===== config.mk =====
export PLATFORM = asap7
export DESIGN_NAME = mc_control_fsm_flat
export DESIGN_NICKNAME = d
export VERILOG_FILES = /design/src/rtl/mc_control_fsm_if.sv /design/src/rtl/mc_control_fsm.sv /design/src/flat_wrapper.sv
export SDC_FILE = /design/constraint.sdc
export NUM_CORES = 1
export LEC_CHECK = 0
export ABC_AREA = 0
export BUFFER_PORTS_ARGS = -buffer_cell BUFx2_ASAP7_75t_R
export CAP_MARGIN = 20
export CORE_MARGIN = 1
export CORE_UTILIZATION = 31
export CORNER = TC
export DETAILED_ROUTE_END_ITERATION = 10
export SYNTH_ARGS = -nofsm -noshare
export SYNTH_HDL_FRONTEND = slang
export SYNTH_SLANG_ARGS = --single-unit

===== constraint.sdc =====
# times in ps, capacitances in fF
create_clock -name clk -period 480 [get_ports clk]
set_clock_uncertainty 20 [all_clocks]
set_input_delay 48 -clock clk [delete_from_list [all_inputs] [get_ports clk]]
set_output_delay 48 -clock clk [all_outputs]
set_load 2 [all_outputs]

===== src/rtl/mc_control_fsm_if.sv =====
// Control bundle between the multi-cycle sequencer and the datapath/memory port.
// mem_ready is the memory's ready for the request held on MemRead/MemWrite with
// the address selected by IorD. The request and address stay stable until the
// cycle mem_ready = 1, and that cycle completes the access.
interface mc_control_fsm_if;
    logic [5:0] opcode;
    logic [5:0] func;
    logic       mem_ready;
    logic       PCWrite;
    logic       Branch;
    logic       IorD;
    logic       MemRead;
    logic       MemWrite;
    logic       IRWrite;
    logic       RegDst;
    logic       MemtoReg;
    logic       RegWrite;
    logic       ALUSrcA;
    logic [1:0] ALUSrcB;
    logic [1:0] ALUOp;
    logic [1:0] PCSrc;
    logic [3:0] state;
    logic       instr_done;
    logic       trap;

    modport master (
        input  opcode, func, mem_ready,
        output PCWrite, Branch, IorD, MemRead, MemWrite, IRWrite, RegDst,
               MemtoReg, RegWrite, ALUSrcA, ALUSrcB, ALUOp, PCSrc,
               state, instr_done, trap
    );

    modport slave (
        output opcode, func, mem_ready,
        input  PCWrite, Branch, IorD, MemRead, MemWrite, IRWrite, RegDst,
               MemtoReg, RegWrite, ALUSrcA, ALUSrcB, ALUOp, PCSrc,
               state, instr_done, trap
    );
endinterface


===== src/rtl/mc_control_fsm.sv =====
// Multi-cycle MIPS control sequencer: Moore FSM stepping fetch/decode/execute/
// memory/writeback, stalling on mem_ready and trapping on unsupported encodings.
module mc_control_fsm (
    input  logic             clk,
    input  logic             rst_n,
    mc_control_fsm_if.master bus
);
    localparam logic [3:0] S_RST    = 4'd0;
    localparam logic [3:0] S_FETCH  = 4'd1;
    localparam logic [3:0] S_DECODE = 4'd2;
    localparam logic [3:0] S_MEMADR = 4'd3;
    localparam logic [3:0] S_MEMRD  = 4'd4;
    localparam logic [3:0] S_MEMWB  = 4'd5;
    localparam logic [3:0] S_MEMWR  = 4'd6;
    localparam logic [3:0] S_EXEC   = 4'd7;
    localparam logic [3:0] S_ALUWB  = 4'd8;
    localparam logic [3:0] S_BRANCH = 4'd9;
    localparam logic [3:0] S_JUMP   = 4'd10;
    localparam logic [3:0] S_IMMEX  = 4'd11;
    localparam logic [3:0] S_IMMWB  = 4'd12;
    localparam logic [3:0] S_TRAP   = 4'd15;

    localparam logic [5:0] OP_RTYPE = 6'b000000;
    localparam logic [5:0] OP_LW    = 6'b100011;
    localparam logic [5:0] OP_SW    = 6'b101011;
    localparam logic [5:0] OP_BEQ   = 6'b000100;
    localparam logic [5:0] OP_J     = 6'b000010;
    localparam logic [5:0] OP_ADDI  = 6'b001000;
    localparam logic [5:0] OP_ANDI  = 6'b001100;
    localparam logic [5:0] OP_ORI   = 6'b001101;
    localparam logic [5:0] OP_XORI  = 6'b001110;
    localparam logic [5:0] OP_SLTI  = 6'b001010;

    logic [3:0] r_state;
    logic       r_trap;
    logic [3:0] w_next;
    logic       w_func_ok;

    logic       w_pc_write, w_branch, w_iord, w_mem_read, w_mem_write, w_ir_write;
    logic       w_reg_dst, w_mem_to_reg, w_reg_write, w_alu_src_a, w_instr_done;
    logic [1:0] w_alu_src_b, w_alu_op, w_pc_src;

    always_comb begin
        case (bus.func)
            6'b100000, 6'b100010, 6'b100100, 6'b100101,
            6'b100110, 6'b100111, 6'b101010: w_func_ok = 1'b1;
            default:                         w_func_ok = 1'b0;
        endcase
    end

    // The trap flag latches on the edge that enters TRAP and only reset clears it.
    always_ff @(posedge clk or negedge rst_n) begin
        if (!rst_n) begin
            r_state <= S_RST;
            r_trap  <= 1'b0;
        end else begin
            r_state <= w_next;
            if (w_next == S_TRAP) r_trap <= 1'b1;
        end
    end

    always_comb begin
        w_next = r_state;
        case (r_state)
            S_RST:    w_next = S_FETCH;
            S_FETCH:  if (bus.mem_ready) w_next = S_DECODE;
            S_DECODE: begin
                case (bus.opcode)
                    OP_RTYPE:                                  w_next = w_func_ok ? S_EXEC : S_TRAP;
                    OP_LW, OP_SW:                              w_next = S_MEMADR;
                    OP_BEQ:                                    w_next = S_BRANCH;
                    OP_J:                                      w_next = S_JUMP;
                    OP_ADDI, OP_ANDI, OP_ORI, OP_XORI, OP_SLTI: w_next = S_IMMEX;
                    default:                                   w_next = S_TRAP;
                endcase
            end
            S_MEMADR: begin
                if (bus.opcode == OP_LW)      w_next = S_MEMRD;
                else if (bus.opcode == OP_SW) w_next = S_MEMWR;
                else                          w_next = S_TRAP;
            end
            S_MEMRD:  if (bus.mem_ready) w_next = S_MEMWB;
            S_MEMWR:  if (bus.mem_ready) w_next = S_FETCH;
            S_MEMWB, S_ALUWB, S_BRANCH, S_JUMP, S_IMMWB: w_next = S_FETCH;
            S_EXEC:   w_next = S_ALUWB;
            S_IMMEX:  w_next = S_IMMWB;
            S_TRAP:   w_next = S_TRAP;
            default:  w_next = S_TRAP;
        endcase
    end

    always_comb begin
        w_pc_write   = 1'b0;
        w_branch     = 1'b0;
        w_iord       = 1'b0;
        w_mem_read   = 1'b0;
        w_mem_write  = 1'b0;
        w_ir_write   = 1'b0;
        w_reg_dst    = 1'b0;
        w_mem_to_reg = 1'b0;
        w_reg_write  = 1'b0;
        w_alu_src_a  = 1'b0;
        w_alu_src_b  = 2'b00;
        w_alu_op     = 2'b00;
        w_pc_src     = 2'b00;
        w_instr_done = 1'b0;
        case (r_state)
            S_FETCH: begin
                w_mem_read  = 1'b1;
                w_alu_src_b = 2'b01;
                w_ir_write  = bus.mem_ready;
                w_pc_write  = bus.mem_ready;
            end
            // Branch target is precomputed into ALUOut while the opcode is decoded.
            S_DECODE: w_alu_src_b = 2'b11;
            S_MEMADR: begin
                w_alu_src_a = 1'b1;
                w_alu_src_b = 2'b10;
            end
            S_MEMRD: begin
                w_iord     = 1'b1;
                w_mem_read = 1'b1;
            end
            S_MEMWB: begin
                w_mem_to_reg = 1'b1;
                w_reg_write  = 1'b1;
                w_instr_done = 1'b1;
            end
            S_MEMWR: begin
                w_iord       = 1'b1;
                w_mem_write  = 1'b1;
                w_instr_done = bus.mem_ready;
            end
            S_EXEC: begin
                w_alu_src_a = 1'b1;
                w_alu_op    = 2'b10;
            end
            S_ALUWB: begin
                w_reg_dst    = 1'b1;
                w_reg_write  = 1'b1;
                w_instr_done = 1'b1;
            end
            S_BRANCH: begin
                w_alu_src_a  = 1'b1;
                w_alu_op     = 2'b01;
                w_branch     = 1'b1;
                w_pc_src     = 2'b01;
                w_instr_done = 1'b1;
            end
            S_JUMP: begin
                w_pc_write   = 1'b1;
                w_pc_src     = 2'b10;
                w_instr_done = 1'b1;
            end
            S_IMMEX: begin
                w_alu_src_a = 1'b1;
                w_alu_src_b = 2'b10;
                w_alu_op    = 2'b11;
            end
            S_IMMWB: begin
                w_reg_write  = 1'b1;
                w_instr_done = 1'b1;
            end
            default: ;
        endcase
    end

    assign bus.PCWrite    = w_pc_write;
    assign bus.Branch     = w_branch;
    assign bus.IorD       = w_iord;
    assign bus.MemRead    = w_mem_read;
    assign bus.MemWrite   = w_mem_write;
    assign bus.IRWrite    = w_ir_write;
    assign bus.RegDst     = w_reg_dst;
    assign bus.MemtoReg   = w_mem_to_reg;
    assign bus.RegWrite   = w_reg_write;
    assign bus.ALUSrcA    = w_alu_src_a;
    assign bus.ALUSrcB    = w_alu_src_b;
    assign bus.ALUOp      = w_alu_op;
    assign bus.PCSrc      = w_pc_src;
    assign bus.state      = r_state;
    assign bus.instr_done = w_instr_done;
    assign bus.trap       = r_trap;
endmodule


===== src/flat_wrapper.sv =====
// flat-port wrapper written by rule: the top's interface ports become plain ports
module mc_control_fsm_flat 
  (clk, rst_n, bus_opcode, bus_func, bus_mem_ready, bus_PCWrite, bus_Branch, bus_IorD, bus_MemRead, bus_MemWrite, bus_IRWrite, bus_RegDst, bus_MemtoReg, bus_RegWrite, bus_ALUSrcA, bus_ALUSrcB, bus_ALUOp, bus_PCSrc, bus_state, bus_instr_done, bus_trap);
  mc_control_fsm_if bus_i ();
  input  logic clk;
  input  logic rst_n;
  input wire logic [$bits(bus_i.opcode)-1:0] bus_opcode;
  input wire logic [$bits(bus_i.func)-1:0] bus_func;
  input wire logic [$bits(bus_i.mem_ready)-1:0] bus_mem_ready;
  output wire logic [$bits(bus_i.PCWrite)-1:0] bus_PCWrite;
  output wire logic [$bits(bus_i.Branch)-1:0] bus_Branch;
  output wire logic [$bits(bus_i.IorD)-1:0] bus_IorD;
  output wire logic [$bits(bus_i.MemRead)-1:0] bus_MemRead;
  output wire logic [$bits(bus_i.MemWrite)-1:0] bus_MemWrite;
  output wire logic [$bits(bus_i.IRWrite)-1:0] bus_IRWrite;
  output wire logic [$bits(bus_i.RegDst)-1:0] bus_RegDst;
  output wire logic [$bits(bus_i.MemtoReg)-1:0] bus_MemtoReg;
  output wire logic [$bits(bus_i.RegWrite)-1:0] bus_RegWrite;
  output wire logic [$bits(bus_i.ALUSrcA)-1:0] bus_ALUSrcA;
  output wire logic [$bits(bus_i.ALUSrcB)-1:0] bus_ALUSrcB;
  output wire logic [$bits(bus_i.ALUOp)-1:0] bus_ALUOp;
  output wire logic [$bits(bus_i.PCSrc)-1:0] bus_PCSrc;
  output wire logic [$bits(bus_i.state)-1:0] bus_state;
  output wire logic [$bits(bus_i.instr_done)-1:0] bus_instr_done;
  output wire logic [$bits(bus_i.trap)-1:0] bus_trap;
  assign bus_i.opcode = bus_opcode;
  assign bus_i.func = bus_func;
  assign bus_i.mem_ready = bus_mem_ready;
  assign bus_PCWrite = bus_i.PCWrite;
  assign bus_Branch = bus_i.Branch;
  assign bus_IorD = bus_i.IorD;
  assign bus_MemRead = bus_i.MemRead;
  assign bus_MemWrite = bus_i.MemWrite;
  assign bus_IRWrite = bus_i.IRWrite;
  assign bus_RegDst = bus_i.RegDst;
  assign bus_MemtoReg = bus_i.MemtoReg;
  assign bus_RegWrite = bus_i.RegWrite;
  assign bus_ALUSrcA = bus_i.ALUSrcA;
  assign bus_ALUSrcB = bus_i.ALUSrcB;
  assign bus_ALUOp = bus_i.ALUOp;
  assign bus_PCSrc = bus_i.PCSrc;
  assign bus_state = bus_i.state;
  assign bus_instr_done = bus_i.instr_done;
  assign bus_trap = bus_i.trap;
  mc_control_fsm u_core (.clk(clk), .rst_n(rst_n), .bus(bus_i));
endmodule

===== asap7_excerpts/config.mk =====
# Excerpt of asap7/config.mk
# The design's config.mk overrides what is set with ?=.
export DONT_USE_CELLS          = *x1p*_ASAP7* *xp*_ASAP7*
export DONT_USE_CELLS          += SDF* ICG*
export IO_PLACER_H             ?= M4
export IO_PLACER_V             ?= M5
export MIN_ROUTING_LAYER       ?= M2
export MIN_CLK_ROUTING_LAYER   ?= M4
export MAX_ROUTING_LAYER       ?= M7

===== asap7_excerpts/tech.lef =====
# Excerpt of asap7/lef/asap7_tech_1x_201209.lef
LAYER M1
  TYPE ROUTING ;
  DIRECTION VERTICAL ;
  PITCH 0.036 ;
  WIDTH 0.018 ;
END M1
LAYER M2
  TYPE ROUTING ;
  DIRECTION HORIZONTAL ;
  WIDTH 0.018 ;
  PITCH 0.045 0.036 ;
END M2
LAYER M3
  TYPE ROUTING ;
  DIRECTION VERTICAL ;
  PITCH 0.036 ;
  WIDTH 0.018 ;
END M3
LAYER M4
  TYPE ROUTING ;
  DIRECTION HORIZONTAL ;
  PITCH 0.048 ;
  WIDTH 0.024 ;
END M4
LAYER M5
  TYPE ROUTING ;
  DIRECTION VERTICAL ;
  PITCH 0.048 ;
  WIDTH 0.024 ;
END M5
LAYER M6
  TYPE ROUTING ;
  DIRECTION HORIZONTAL ;
  PITCH 0.064 ;
  WIDTH 0.032 ;
END M6
LAYER M7
  TYPE ROUTING ;
  DIRECTION VERTICAL ;
  PITCH 0.064 ;
  WIDTH 0.032 ;
  TYPE ROUTING ;
  DIRECTION VERTICAL ;
END M7
# Excerpt of asap7/lef/asap7sc7p5t_28_R_1x_220121a.lef
SITE asap7sc7p5t
  CLASS CORE ;
  SIZE 0.054 BY 0.270 ;
END asap7sc7p5t

===== asap7_excerpts/setRC.tcl =====
# Excerpt of asap7/setRC.tcl
# kohm/um and fF/um, for estimates until the routed wires are extracted.
set_layer_rc -layer M2 -resistance 4.62311E-02 -capacitance 1.84542E-01
set_layer_rc -layer M3 -resistance 3.63251E-02 -capacitance 1.53955E-01
set_layer_rc -layer M4 -resistance 2.03083E-02 -capacitance 1.89434E-01
set_layer_rc -layer M5 -resistance 1.93005E-02 -capacitance 1.71593E-01
set_layer_rc -layer M6 -resistance 1.18619E-02 -capacitance 1.76146E-01
set_layer_rc -layer M7 -resistance 1.25311E-02 -capacitance 1.47030E-01
set_wire_rc -signal -resistance 3.23151E-02 -capacitance 1.73323E-01
set_wire_rc -clock -resistance 5.13971E-02 -capacitance 1.44549E-01

===== asap7_excerpts/cells.lib =====
/* Excerpt of the cell library that the flow read, with its values unchanged. Cells: for some kinds
   of gate, the type with the most instances after synthesis of the first run. Some cells of the
   worst setup path after synthesis of the first run are included. Delay tables are given for some
   arcs of that path. Further tables are examples, with their first few index points only. Units and
   nominal conditions, the same in each file, are given once. Everything else is left out. */
/* asap7/lib/NLDM/asap7sc7p5t_AO_RVT_TT_nldm_211120.lib.gz */
library (asap7sc7p5t_AO_RVT_TT_nldm_211120) {
  delay_model : table_lookup;
  capacitive_load_unit (1,ff);
  leakage_power_unit : "1pW";
  time_unit : "1ps";
  voltage_unit : "1V";
  nom_temperature : 25;
  nom_voltage : 0.7;
  operating_conditions (PVT_0P7V_25C) {
    process : 1;
    temperature : 25;
    voltage : 0.7;
  }
  cell (AO21x1_ASAP7_75t_R) {
    area : 0.08748;
    leakage_power () {
      value : 121.333;
    }
    pin (Y) {
      direction : output;
      function : "(A1 * A2) + (B)";
    }
    pin (A1) {
      direction : input;
      capacitance : 0.556025;
      rise_capacitance : 0.556025;
      fall_capacitance : 0.547479;
    }
    pin (A2) {
      direction : input;
      capacitance : 0.57002;
      rise_capacitance : 0.57002;
      fall_capacitance : 0.56961;
    }
    pin (B) {
      direction : input;
      capacitance : 0.570737;
      rise_capacitance : 0.56451;
      fall_capacitance : 0.570737;
    }
  }
}
/* asap7/lib/NLDM/asap7sc7p5t_INVBUF_RVT_TT_nldm_220122.lib.gz */
library (asap7sc7p5t_INVBUF_RVT_TT_nldm_211120) {
  lu_table_template (delay_template_7x7_x1) {
    variable_1 : input_net_transition;
    variable_2 : total_output_net_capacitance;
  }
  cell (BUFx6f_ASAP7_75t_R) {
    area : 0.1458;
    pin (Y) {
      direction : output;
      function : "A";
      timing () {
        related_pin : "A";
        timing_sense : positive_unate;
        timing_type : combinational;
        cell_rise (delay_template_7x7_x1) {
          index_1 ("5, 10, 20, 40, 80, 160, 320");
          index_2 ("2.88, 5.76, 11.52, 23.04, 46.08, 92.16, 184.32");
          values ( \
            "14.6889, 17.1104, 21.3629, 29.3102, 44.8283, 75.684, 137.297", \
            "16.4199, 18.8364, 23.095, 31.0416, 46.5694, 77.4367, 139.047", \
            "19.7255, 22.1322, 26.3731, 34.3126, 49.7557, 80.5637, 142.182", \
            "24.7103, 27.1907, 31.4782, 39.4574, 54.9336, 85.8037, 147.427", \
            "31.5073, 34.1041, 38.4662, 46.4557, 61.9693, 92.7839, 154.335", \
            "40.4254, 43.3018, 47.886, 55.9021, 71.342, 102.21, 164.215", \
            "51.7087, 55.0676, 60.1395, 68.4044, 83.7605, 114.497, 176.085" \
          );
        }
      }
    }
    pin (A) {
      direction : input;
      capacitance : 1.20287;
      rise_capacitance : 1.20169;
      fall_capacitance : 1.20287;
    }
  }
  cell (INVx1_ASAP7_75t_R) {
    area : 0.04374;
    leakage_power () {
      value : 51.1588;
    }
    pin (Y) {
      direction : output;
      function : "!A";
    }
    pin (A) {
      direction : input;
      capacitance : 0.619928;
      rise_capacitance : 0.619928;
      fall_capacitance : 0.619647;
    }
  }
}
/* asap7/lib/NLDM/asap7sc7p5t_SEQ_RVT_TT_nldm_220123.lib */
library (asap7sc7p5t_SEQ_RVT_TT_nldm_220123) {
  lu_table_template (delay_template_7x7) {
    variable_1 : input_net_transition;
    variable_2 : total_output_net_capacitance;
  }
  power_lut_template (passive_power_template_7x1) {
    variable_1 : input_transition_time;
  }
  cell (DFFASRHQNx1_ASAP7_75t_R) {
    area : 0.37908;
    leakage_power () {
      value : 288.555;
    }
    pin (QN) {
      direction : output;
      function : "IQN";
      timing () {
        related_pin : "CLK";
        timing_sense : non_unate;
        timing_type : rising_edge;
        cell_rise (delay_template_7x7) {
          index_1 ("5, 10, 20, 40, 80, 160, 320");
          index_2 ("0.72, 1.44, 2.88, 5.76, 11.52, 23.04, 46.08");
          values ( \
            "51.286, 56.4726, 65.0016, 79.1087, 103.387, 149.391, 240.437", \
            "53.0107, 58.1956, 66.7304, 80.8384, 105.117, 151.12, 242.151", \
            "56.3661, 61.5683, 70.0939, 84.197, 108.496, 154.343, 245.679", \
            "61.9452, 67.1315, 75.668, 89.7751, 114.05, 160.054, 251.087", \
            "69.8395, 75.034, 83.5705, 97.6775, 121.97, 167.944, 259.157", \
            "80.5917, 85.7686, 94.3048, 108.414, 132.658, 178.637, 269.669", \
            "94.6007, 99.7828, 108.309, 122.414, 146.703, 192.672, 283.54" \
          );
        }
      }
    }
    pin (CLK) {
      direction : input;
      capacitance : 0.462899;
      rise_capacitance : 0.462899;
      fall_capacitance : 0.461096;
      internal_power () {
        when : "(!D * !RESETN * !SETN * !QN)";
        rise_power (passive_power_template_7x1) {
          index_1 ("5, 10, 20");
          values ( \
            "0.267014, 0.264108, 0.259228" \
          );
        }
      }
    }
    pin (D) {
      direction : input;
      capacitance : 0.561679;
      rise_capacitance : 0.561679;
      fall_capacitance : 0.558755;
    }
    pin (RESETN) {
      direction : input;
      capacitance : 0.73979;
      rise_capacitance : 0.73979;
      fall_capacitance : 0.737324;
    }
    pin (SETN) {
      direction : input;
      capacitance : 1.07945;
      rise_capacitance : 1.07724;
      fall_capacitance : 1.07945;
    }
    ff (IQN,IQNN) {
      clear : "!SETN";
      clocked_on : "CLK";
      next_state : "!D";
      preset : "!RESETN";
    }
  }
}
/* asap7/lib/NLDM/asap7sc7p5t_SIMPLE_RVT_TT_nldm_211120.lib.gz */
library (asap7sc7p5t_SIMPLE_RVT_TT_nldm_211120) {
  lu_table_template (delay_template_7x7_x1) {
    variable_1 : input_net_transition;
    variable_2 : total_output_net_capacitance;
  }
  cell (AND2x2_ASAP7_75t_R) {
    area : 0.08748;
    leakage_power () {
      value : 149.786;
    }
    pin (Y) {
      direction : output;
      function : "(A * B)";
      timing () {
        related_pin : "B";
        timing_sense : positive_unate;
        timing_type : combinational;
        cell_rise (delay_template_7x7_x1) {
          index_1 ("5, 10, 20, 40, 80, 160, 320");
          index_2 ("1.44, 2.88, 5.76, 11.52, 23.04, 46.08, 92.16");
          values ( \
            "19.3874, 22.9997, 29.2926, 41.028, 63.9819, 109.645, 200.823", \
            "21.042, 24.6474, 30.9179, 42.684, 65.5665, 111.298, 202.421", \
            "24.0901, 27.6689, 33.958, 45.7099, 68.6626, 114.338, 205.529", \
            "29.1856, 32.8519, 39.2134, 50.9233, 73.883, 119.549, 210.757", \
            "35.9253, 39.6315, 46.0417, 57.8838, 80.9535, 126.654, 217.862", \
            "44.7857, 48.6958, 55.1477, 66.9493, 90.0904, 136.087, 227.247", \
            "55.5272, 59.9823, 66.7524, 78.5316, 101.355, 147.208, 238.648" \
          );
        }
      }
    }
    pin (A) {
      direction : input;
      capacitance : 0.483326;
      rise_capacitance : 0.483326;
      fall_capacitance : 0.470103;
    }
    pin (B) {
      direction : input;
      capacitance : 0.526322;
      rise_capacitance : 0.526025;
      fall_capacitance : 0.526322;
    }
  }
  cell (OR3x1_ASAP7_75t_R) {
    area : 0.08748;
    leakage_power () {
      value : 98.7865;
    }
    pin (Y) {
      direction : output;
      function : "(A) + (B) + (C)";
    }
    pin (A) {
      direction : input;
      capacitance : 0.591509;
      rise_capacitance : 0.591509;
      fall_capacitance : 0.589412;
    }
    pin (B) {
      direction : input;
      capacitance : 0.553062;
      rise_capacitance : 0.541743;
      fall_capacitance : 0.553062;
    }
    pin (C) {
      direction : input;
      capacitance : 0.553348;
      rise_capacitance : 0.540973;
      fall_capacitance : 0.553348;
    }
  }
}

Use of the excerpt's cells after synthesis of the first run.
Cells by type: AND2x2 (count 10, total area 0.875 um2); AO21x1 (count 8, total area 0.700 um2); INVx1 (count 7, total area 0.306 um2); OR3x1 (count 6, total area 0.525 um2); DFFASRHQNx1 (count 5, total area 1.895 um2); BUFx6f (count 1, total area 0.146 um2); types not in the excerpt (26) (count 50, total area 5.118 um2); all cells (count 87, total area 9.564 um2).

Slew, load and delay along the worst setup path after synthesis of the first run. No wires, ideal clock.

Path type: register -> register. Launch clock arrival: 0.0 ps.

Arc by arc: DFFASRHQNx1 (pins CLK->QN, edge in and out rise->rise, input slew 0.0 ps, fanout 2, load capacitance 1.82 fF, arc delay 57.0 ps, output arrival 57.0 ps); BUFx3 (pins A->Y, edge in and out rise->rise, input slew 29.8 ps, fanout 10, load capacitance 6.37 fF, arc delay 30.4 ps, output arrival 87.4 ps); AND2x2 (pins B->Y, edge in and out rise->rise, input slew 23.1 ps, fanout 6, load capacitance 3.16 fF, arc delay 29.1 ps, output arrival 116.5 ps); AND4x1 (pins C->Y, edge in and out rise->rise, input slew 19.4 ps, fanout 2, load capacitance 1.09 fF, arc delay 34.0 ps, output arrival 150.5 ps); AO32x1 (pins A1->Y, edge in and out rise->rise, input slew 18.1 ps, fanout 1, load capacitance 1.20 fF, arc delay 28.7 ps, output arrival 179.2 ps); BUFx6f (pins A->Y, edge in and out rise->rise, input slew 17.8 ps, fanout 2, load capacitance 1.58 fF, arc delay 17.9 ps, output arrival 197.1 ps); AND2x4 (pins A->Y, edge in and out rise->rise, input slew 7.0 ps, fanout 1, load capacitance 0.57 fF, arc delay 16.7 ps, output arrival 213.8 ps); AO21x2 (pins A2->Y, edge in and out rise->rise, input slew 6.7 ps, fanout 1, load capacitance 0.56 fF, arc delay 18.6 ps, output arrival 232.3 ps).

Arrival time: 232.3 ps. Required time: 441.3 ps. Slack: 208.9 ps.

==> flow_metrics.env, run 1 <==
export IMPL_die_h_um=7.55
export IMPL_irDropWorstVdd_uv=1470
export IMPL_clock_latency_at_the_later_pin_of_the_worst_skew_pair_ps=35
export IMPL_setup_worst_path_start_class="flop"
export IMPL_fp_dieW_um=7.55
export IMPL_maximum_number_of_pins_on_one_net_before_global_route_repair=14
export IMPL_synth_cell_type_count=32
export IMPL_wl_per_cell_um=1.39
export IMPL_setup_worst_path_class="reg -> out"
export IMPL_fillers=187
export IMPL_rr_worst_depth=6
export IMPL_detailroute_via_count=925
export IMPL_synth_warnings=1
export IMPL_postSynth_asyncResetShare=1.00
export IMPL_die_area_sq_um=57.1
export IMPL_syn_area_sq_um=9.56
export IMPL_setup_tns_final_ps=0
export IMPL_post_synth_inst_count=87
export IMPL_initial_core_util=0.322
export IMPL_finish_cell_count_without_fillers=167
export IMPL_cts_sinks=5
export IMPL_critical_path_arrival_ps=278
export IMPL_numCtsBuffers=3
export IMPL_drt_pre_antenna_iters=2
export IMPL_clockRootBuffer="BUFx2_ASAP7_75t_R"
export IMPL_syn2layout_area_growth_pct=40.4
export IMPL_detail_route_wirelength_um=232
export IMPL_postSynthAreaPerCell_sq_um=0.110
export IMPL_drt_initial_drc_count=23
export IMPL_regToRegSetupSlack_ps=168
export IMPL_dpl_cell_count=160
export IMPL_critical_path_max_fanout=12
export IMPL_row_count=20
export IMPL_number_of_global_route_vias_before_repair=907
export IMPL_fin_crit_share=0.720
export IMPL_required_ps=412
export IMPL_finalSetupViolations=0
export IMPL_grt_first_pass_wirelength_um=385
export IMPL_final_area_sq_um=13.4
export IMPL_io_pin_count=37
export IMPL_dp_hpwl_um=187
export IMPL_synth_top_flop_cell="DFFASRHQNx1_ASAP7_75t_R"
export IMPL_synth_seq_cells=5
export IMPL_final_layout_size_suffix_gt1_frac=0.575
export IMPL_fmax_mhz=2890
export IMPL_place_port_buffers=36
export IMPL_outcome="complete, no violations"
export IMPL_maxCapViolCount=0
export IMPL_leakagePower_nw=13.8
export IMPL_hold_viol_final=0
export IMPL_placement_setup_worst_slack_ps=171
export IMPL_clock_tree_buffer_depth=2
export IMPL_final_period_minus_worst_setup_slack_ps=346
export IMPL_timing_slew_headroom=0.626
export IMPL_diodes=0
export IMPL_min_delay_path_class="in -> async"
export IMPL_postPlaceCellArea_sq_um=12.9
export IMPL_globalplace_congestion=0.468
export IMPL_final_net_count=143
export IMPL_global_route_overflow_total=0
export IMPL_synth_seq_area_share=0.198
export IMPL_routed_via_density=5.54
export IMPL_endpoint_kind="output pin"
export IMPL_drc=0
export IMPL_antenna_left=0
export IMPL_power_per_cell_area_nw_per_um2=2200
export IMPL_design_core_area_sq_um=29.7
export IMPL_max_slew_worst_pin_slew_ps=120
export IMPL_final_critical_path_setup_slack_ps=134
export IMPL_cts_tree="built"
export IMPL_htreeDepth=1
export IMPL_clkTransAtPathRegs_ps=13
export IMPL_report_final_slew_viol_count=0
export IMPL_postCtsSetupRepairBufs=0
export IMPL_setup_repair_after_global_routing_missed_its_margin="no"
export IMPL_global_route_usage_total=0.0492
==> power by group <==
| part | switching, W | internal, W | total, W |
|---|---|---|---|
| Clock | 0.00000485 | 0.00000833 | 0.0000132 |
| Sequential | 0 | 0.0000106 | 0.0000106 |
| Combinational | 0.00000275 | 0.00000303 | 0.00000579 |
| Total | 0.00000760 | 0.0000220 | 0.0000296 |
==> routing by layer <==
| layer | track usage | wire length, um |
|---|---|---|
| M2 | 0.104 | 85 |
| M3 | 0.0950 | 108 |
| M4 | 0.0216 | 29 |
| M5 | 0.0206 | 9 |
| M6 | 0 | 0 |
| M7 | 0 | 0 |
==> critical path: stages (launching register included) <==
cell and delay, ps:
DFFASRHQNx1_ASAP7_75t_R 99, INVx2_ASAP7_75t_R 29, AND2x2_ASAP7_75t_R 36, AO21x1_ASAP7_75t_R 23, AO22x1_ASAP7_75t_R 28, BUFx2_ASAP7_75t_R 23
==> placed cells by master, fill, tap and decap left out <==
cell	Yosys	layout
TIEHIx1_ASAP7_75t_R	1	5
AO22x1_ASAP7_75t_R	1	1
OR3x1_ASAP7_75t_R	6	6
XOR2x2_ASAP7_75t_R	2	2
AO32x1_ASAP7_75t_R	3	3
OR5x1_ASAP7_75t_R	1	1
MAJx2_ASAP7_75t_R	1	1
OAI22x1_ASAP7_75t_R	1	1
OA21x2_ASAP7_75t_R	2	2
INVx3_ASAP7_75t_R	2	2
OR4x1_ASAP7_75t_R	2	2
AND3x1_ASAP7_75t_R	7	7
NOR2x1_ASAP7_75t_R	1	1
BUFx2_ASAP7_75t_R	4	43
NAND2x1_ASAP7_75t_R	2	2
INVx1_ASAP7_75t_R	7	7
AND2x2_ASAP7_75t_R	10	10
AND2x4_ASAP7_75t_R	2	2
INVx2_ASAP7_75t_R	3	3
OR3x2_ASAP7_75t_R	1	1
AND4x1_ASAP7_75t_R	2	2
OA211x2_ASAP7_75t_R	4	4
DFFASRHQNx1_ASAP7_75t_R	5	5
OR2x4_ASAP7_75t_R	1	1
AOI221x1_ASAP7_75t_R	1	1
AO21x2_ASAP7_75t_R	1	1
AND5x1_ASAP7_75t_R	1	1
AO21x1_ASAP7_75t_R	8	8
OR2x2_ASAP7_75t_R	1	1
AOI21x1_ASAP7_75t_R	1	1
==> final timing paths <==
check / end / startpoint
min in group clk: u_core.bus.state[1]$_DFF_PN0_ / bus_opcode[3]
setup reg to reg: u_core.bus.trap$_DFFE_PN0P_ / u_core.bus.state[1]$_DFF_PN0_
hold reg to reg: u_core.bus.trap$_DFFE_PN0P_ / u_core.bus.trap$_DFFE_PN0P_
setup / recovery: bus_instr_done / u_core.bus.state[1]$_DFF_PN0_
max in group asynchronous: u_core.bus.trap$_DFFE_PN0P_ / rst_n
hold / removal: u_core.bus.state[2]$_DFF_PN0_ / rst_n
==> per-stage QoR <==
stage               hold slack [ps]  utilization  power (W)
global placement               23.8        0.434  0.0000161
global route                   15.2        0.451  0.0000304
finish                         15.7        0.451  0.0000296
CTS                            15.1        0.451  0.0000297
detailed placement             23.8        0.434  0.0000162
floorplan                      6.84            -  0.0000132
==> sequential cells by signal (all words and copies together), names as in the netlist <==
name,flops
u_core.bus.state,4
u_core.bus.trap,1
==> Yosys cell counts, types with 3 or more instances <==
cell type | count | area share
OA211x2_ASAP7_75t_R | 4 | 0.049
DFFASRHQNx1_ASAP7_75t_R | 5 | 0.20
AND3x1_ASAP7_75t_R | 7 | 0.064
OR3x1_ASAP7_75t_R | 6 | 0.055
INVx1_ASAP7_75t_R | 7 | 0.032
INVx2_ASAP7_75t_R | 3 | 0.018
AO21x1_ASAP7_75t_R | 8 | 0.073
AO32x1_ASAP7_75t_R | 3 | 0.037
BUFx2_ASAP7_75t_R | 4 | 0.030
AND2x2_ASAP7_75t_R | 10 | 0.091
==> cells by family (layout without fill, tap and decap cells) <==
family | after synthesis | count (layout) | share of synthesized area
XOR/XNOR | 2 | 2 | 0.0335
adder cells (fa/ha/maj) | 1 | 1 | 0.0137
buffers and inverters | 19 | 55 | 0.130
flip-flops | 5 | 5 | 0.198
AO/OA/AOI/OAI | 22 | 22 | 0.253
AND/OR/NAND/NOR | 37 | 37 | 0.367
other | 1 | 5 | 0.00457
==> area by class of cell <==
cell class	count	area, sq um	area share
Tie cell	5	0.219	0.0163
Timing Repair Buffer	39	2.84	0.212
Clock buffer	4	0.292	0.0217
Tap cell	40	1.17	0.0869
Inverter	12	0.627	0.0467
Sequential cell	5	1.90	0.141
Multi-Input combinational cell	62	6.39	0.476
==> what timing repair did <==
action	in CTS	in global routing
hold endpoints to repair	5	0
hold buffers	3	0
resized for setup	0	0
Note: power is estimated with default switching activity, not from simulation.
==> inputs of run 2 (changes only) <==
==> constraint.sdc (replaced) <==
# times in ps, capacitances in fF
create_clock -name clk -period 340 [get_ports clk]
set_clock_uncertainty 20 [all_clocks]
set_input_delay 34 -clock clk [delete_from_list [all_inputs] [get_ports clk]]
set_output_delay 34 -clock clk [all_outputs]
set_load 2 [all_outputs]
==> flow_metrics.env, run 2 (synthesis results as in run 1) <==
export IMPL_outcome="complete, no violations"
export IMPL_endpoint_kind="output pin"
export IMPL_maximum_number_of_pins_on_one_net_before_global_route_repair=13
export IMPL_grt_first_pass_wirelength_um=378
export IMPL_clock_tree_buffer_depth=2
export IMPL_final_layout_size_suffix_gt1_frac=0.594
export IMPL_drc=0
export IMPL_largest_register_ffs=4
export IMPL_drt_initial_drc_count=62
export IMPL_fp_dieW_um=7.55
export IMPL_setup_tns_final_ps=0
export IMPL_timing_slew_headroom=0.885
export IMPL_clockRootBuffer="BUFx2_ASAP7_75t_R"
export IMPL_max_slew_worst_pin_slew_ps=36.8
export IMPL_power_combinational_fraction=0.191
export IMPL_fmax_mhz=3350
export IMPL_irDropWorstVdd_uv=1780
export IMPL_cts_sinks=5
export IMPL_regArea_sq_um=1.90
export IMPL_clkTransAtPathRegs_ps=12
export IMPL_design_core_area_sq_um=29.7
export IMPL_numCtsBuffers=3
export IMPL_hold_viol_final=0
export IMPL_netSwitchingFraction=0.258
export IMPL_min_delay_path_class="in -> async"
export IMPL_netSwitchingPower_w=0.0000108
export IMPL_diodes=0
export IMPL_detailroute_via_count=951
export IMPL_multi_input_comb_area_sq_um=6.39
export IMPL_setup_repair_after_global_routing_missed_its_margin="no"
export IMPL_syn2layout_area_growth_pct=46.0
export IMPL_final_net_count=149
export IMPL_die_h_um=7.55
export IMPL_detail_route_wirelength_um=230
export IMPL_globalplace_congestion=0.473
export IMPL_leakagePower_nw=15.2
export IMPL_critical_path_max_fanout=10
export IMPL_number_of_global_route_vias_before_repair=898
export IMPL_mostFrequentLayoutCells="BUFx2_ASAP7_75t_R (42), AND2x2_ASAP7_75t_R (10), AO21x1_ASAP7_75t_R (8)"
export IMPL_p_seq_frac=0.360
export IMPL_place_port_buffers=36
export IMPL_die_area_sq_um=57.1
export IMPL_drt_pre_antenna_iters=3
export IMPL_clock_latency_at_the_later_pin_of_the_worst_skew_pair_ps=35
export IMPL_final_area_sq_um=14.0
export IMPL_global_route_usage_total=0.0487
export IMPL_fin_crit_share=0.878
export IMPL_layout_commonest_cell="BUFx2_ASAP7_75t_R"
export IMPL_report_final_slew_viol_count=0
export IMPL_critical_path_arrival_ps=245
export IMPL_row_count=20
export IMPL_m3_wirelength_um=106
export IMPL_wl_m2_um=88
export IMPL_final_period_minus_worst_setup_slack_ps=299
export IMPL_m4_length_um=24
export IMPL_routed_via_density=5.50
export IMPL_power_per_cell_area_nw_per_um2=2980
export IMPL_finalSetupViolations=0
export IMPL_postPlaceCellArea_sq_um=13.2
export IMPL_maxCapViolCount=0
export IMPL_antenna_left=0
export IMPL_fillers=177
export IMPL_global_route_overflow_total=0
export IMPL_setup_worst_path_class="reg -> out"
export IMPL_wl_per_cell_um=1.33
export IMPL_htreeDepth=1
export IMPL_setup_worst_path_start_class="flop"
export IMPL_initial_core_util=0.322
export IMPL_cts_tree="built"
export IMPL_io_pin_count=37
export IMPL_clkPwrFrac=0.449
export IMPL_p_int_w=0.0000309
export IMPL_dp_hpwl_um=190
export IMPL_required_ps=286
==> run 2: critical path: stages (launching register included) <==
cell and delay, ps:
DFFASRHQNx1_ASAP7_75t_R 55, BUFx3_ASAP7_75t_R 28, INVx2_ASAP7_75t_R 21, AND2x2_ASAP7_75t_R 29
AND4x1_ASAP7_75t_R 34, OR2x2_ASAP7_75t_R 21, BUFx2_ASAP7_75t_R 20
==> run 2: final timing paths <==
| check | slack [ps] | cells after the start | startpoint | to |
|---|---|---|---|---|
| max | 41 | 6 | u_core.bus.state[0]$_DFF_PN0_ | bus_PCWrite |
| min | 1 | 3 | rst_n | u_core.bus.state[1]$_DFF_PN0_ |
| max reg2reg | 65 | 7 | u_core.bus.state[0]$_DFF_PN0_ | u_core.bus.trap$_DFFE_PN0P_ |
| min reg2reg | 50 | 2 | u_core.bus.trap$_DFFE_PN0P_ | u_core.bus.trap$_DFFE_PN0P_ |
| max in group asynchronous | 283 | 3 | rst_n | u_core.bus.state[2]$_DFF_PN0_ |
| min in group clk | 37 | 4 | bus_opcode[3] | u_core.bus.state[1]$_DFF_PN0_ |
==> run 2: what timing repair did <==
| action | CTS | global route |
|---|---|---|
| hold endpoints to repair | 5 | 0 |
| endpoints found under the setup margin | 0 | 1 |
| resized for setup | 0 | 0 |
| setup buffers | 0 | 4 |
| hold buffers | 2 | 0 |
==> run 2: cell type report <==
class,instances,share of cell area
well taps,40,0.0835
multi-input cells,62,0.457
repair buffers,45,0.242
flip-flops and latches,5,0.136
tie cells,5,0.0157
clock buffers,4,0.0209
inverters,12,0.0449
==> run 2: layer usage <==
metal,global-route usage,share of wire,vias to the layer above
M7,0,0,-
M6,0,0,0
M5,0.0242,0.043,0
M4,0.0216,0.10,14
M3,0.0890,0.46,55
M2,0.105,0.38,490
M1,-,-,392
==> run 2: power by group through the flow <==
stage	clock network, W	registers [W]	logic [W]
after floorplan	0	0.0000153	0.00000335
after global placement	0	0.0000153	0.00000753
after detailed placement	0	0.0000153	0.00000760
after CTS	0.0000188	0.0000150	0.00000798
after global routing	0.0000196	0.0000149	0.00000840
final	0.0000187	0.0000150	0.00000796
==> run 2: through the flow <==
step	instances	utilization	power (W)	hold WS, ps	worst slack (ps)
3_3_place_gp	163	0.443	0.0000228	9.88	52.8
6_report	173	0.470	0.0000416	1.47	41.3
4_1_cts	169	0.458	0.0000417	1.52	10.1
3_5_place_dp	163	0.443	0.0000229	10.1	49.6
5_1_grt	173	0.470	0.0000429	1.57	33.0
2_1_floorplan	91	-	0.0000186	-7.16	68.9
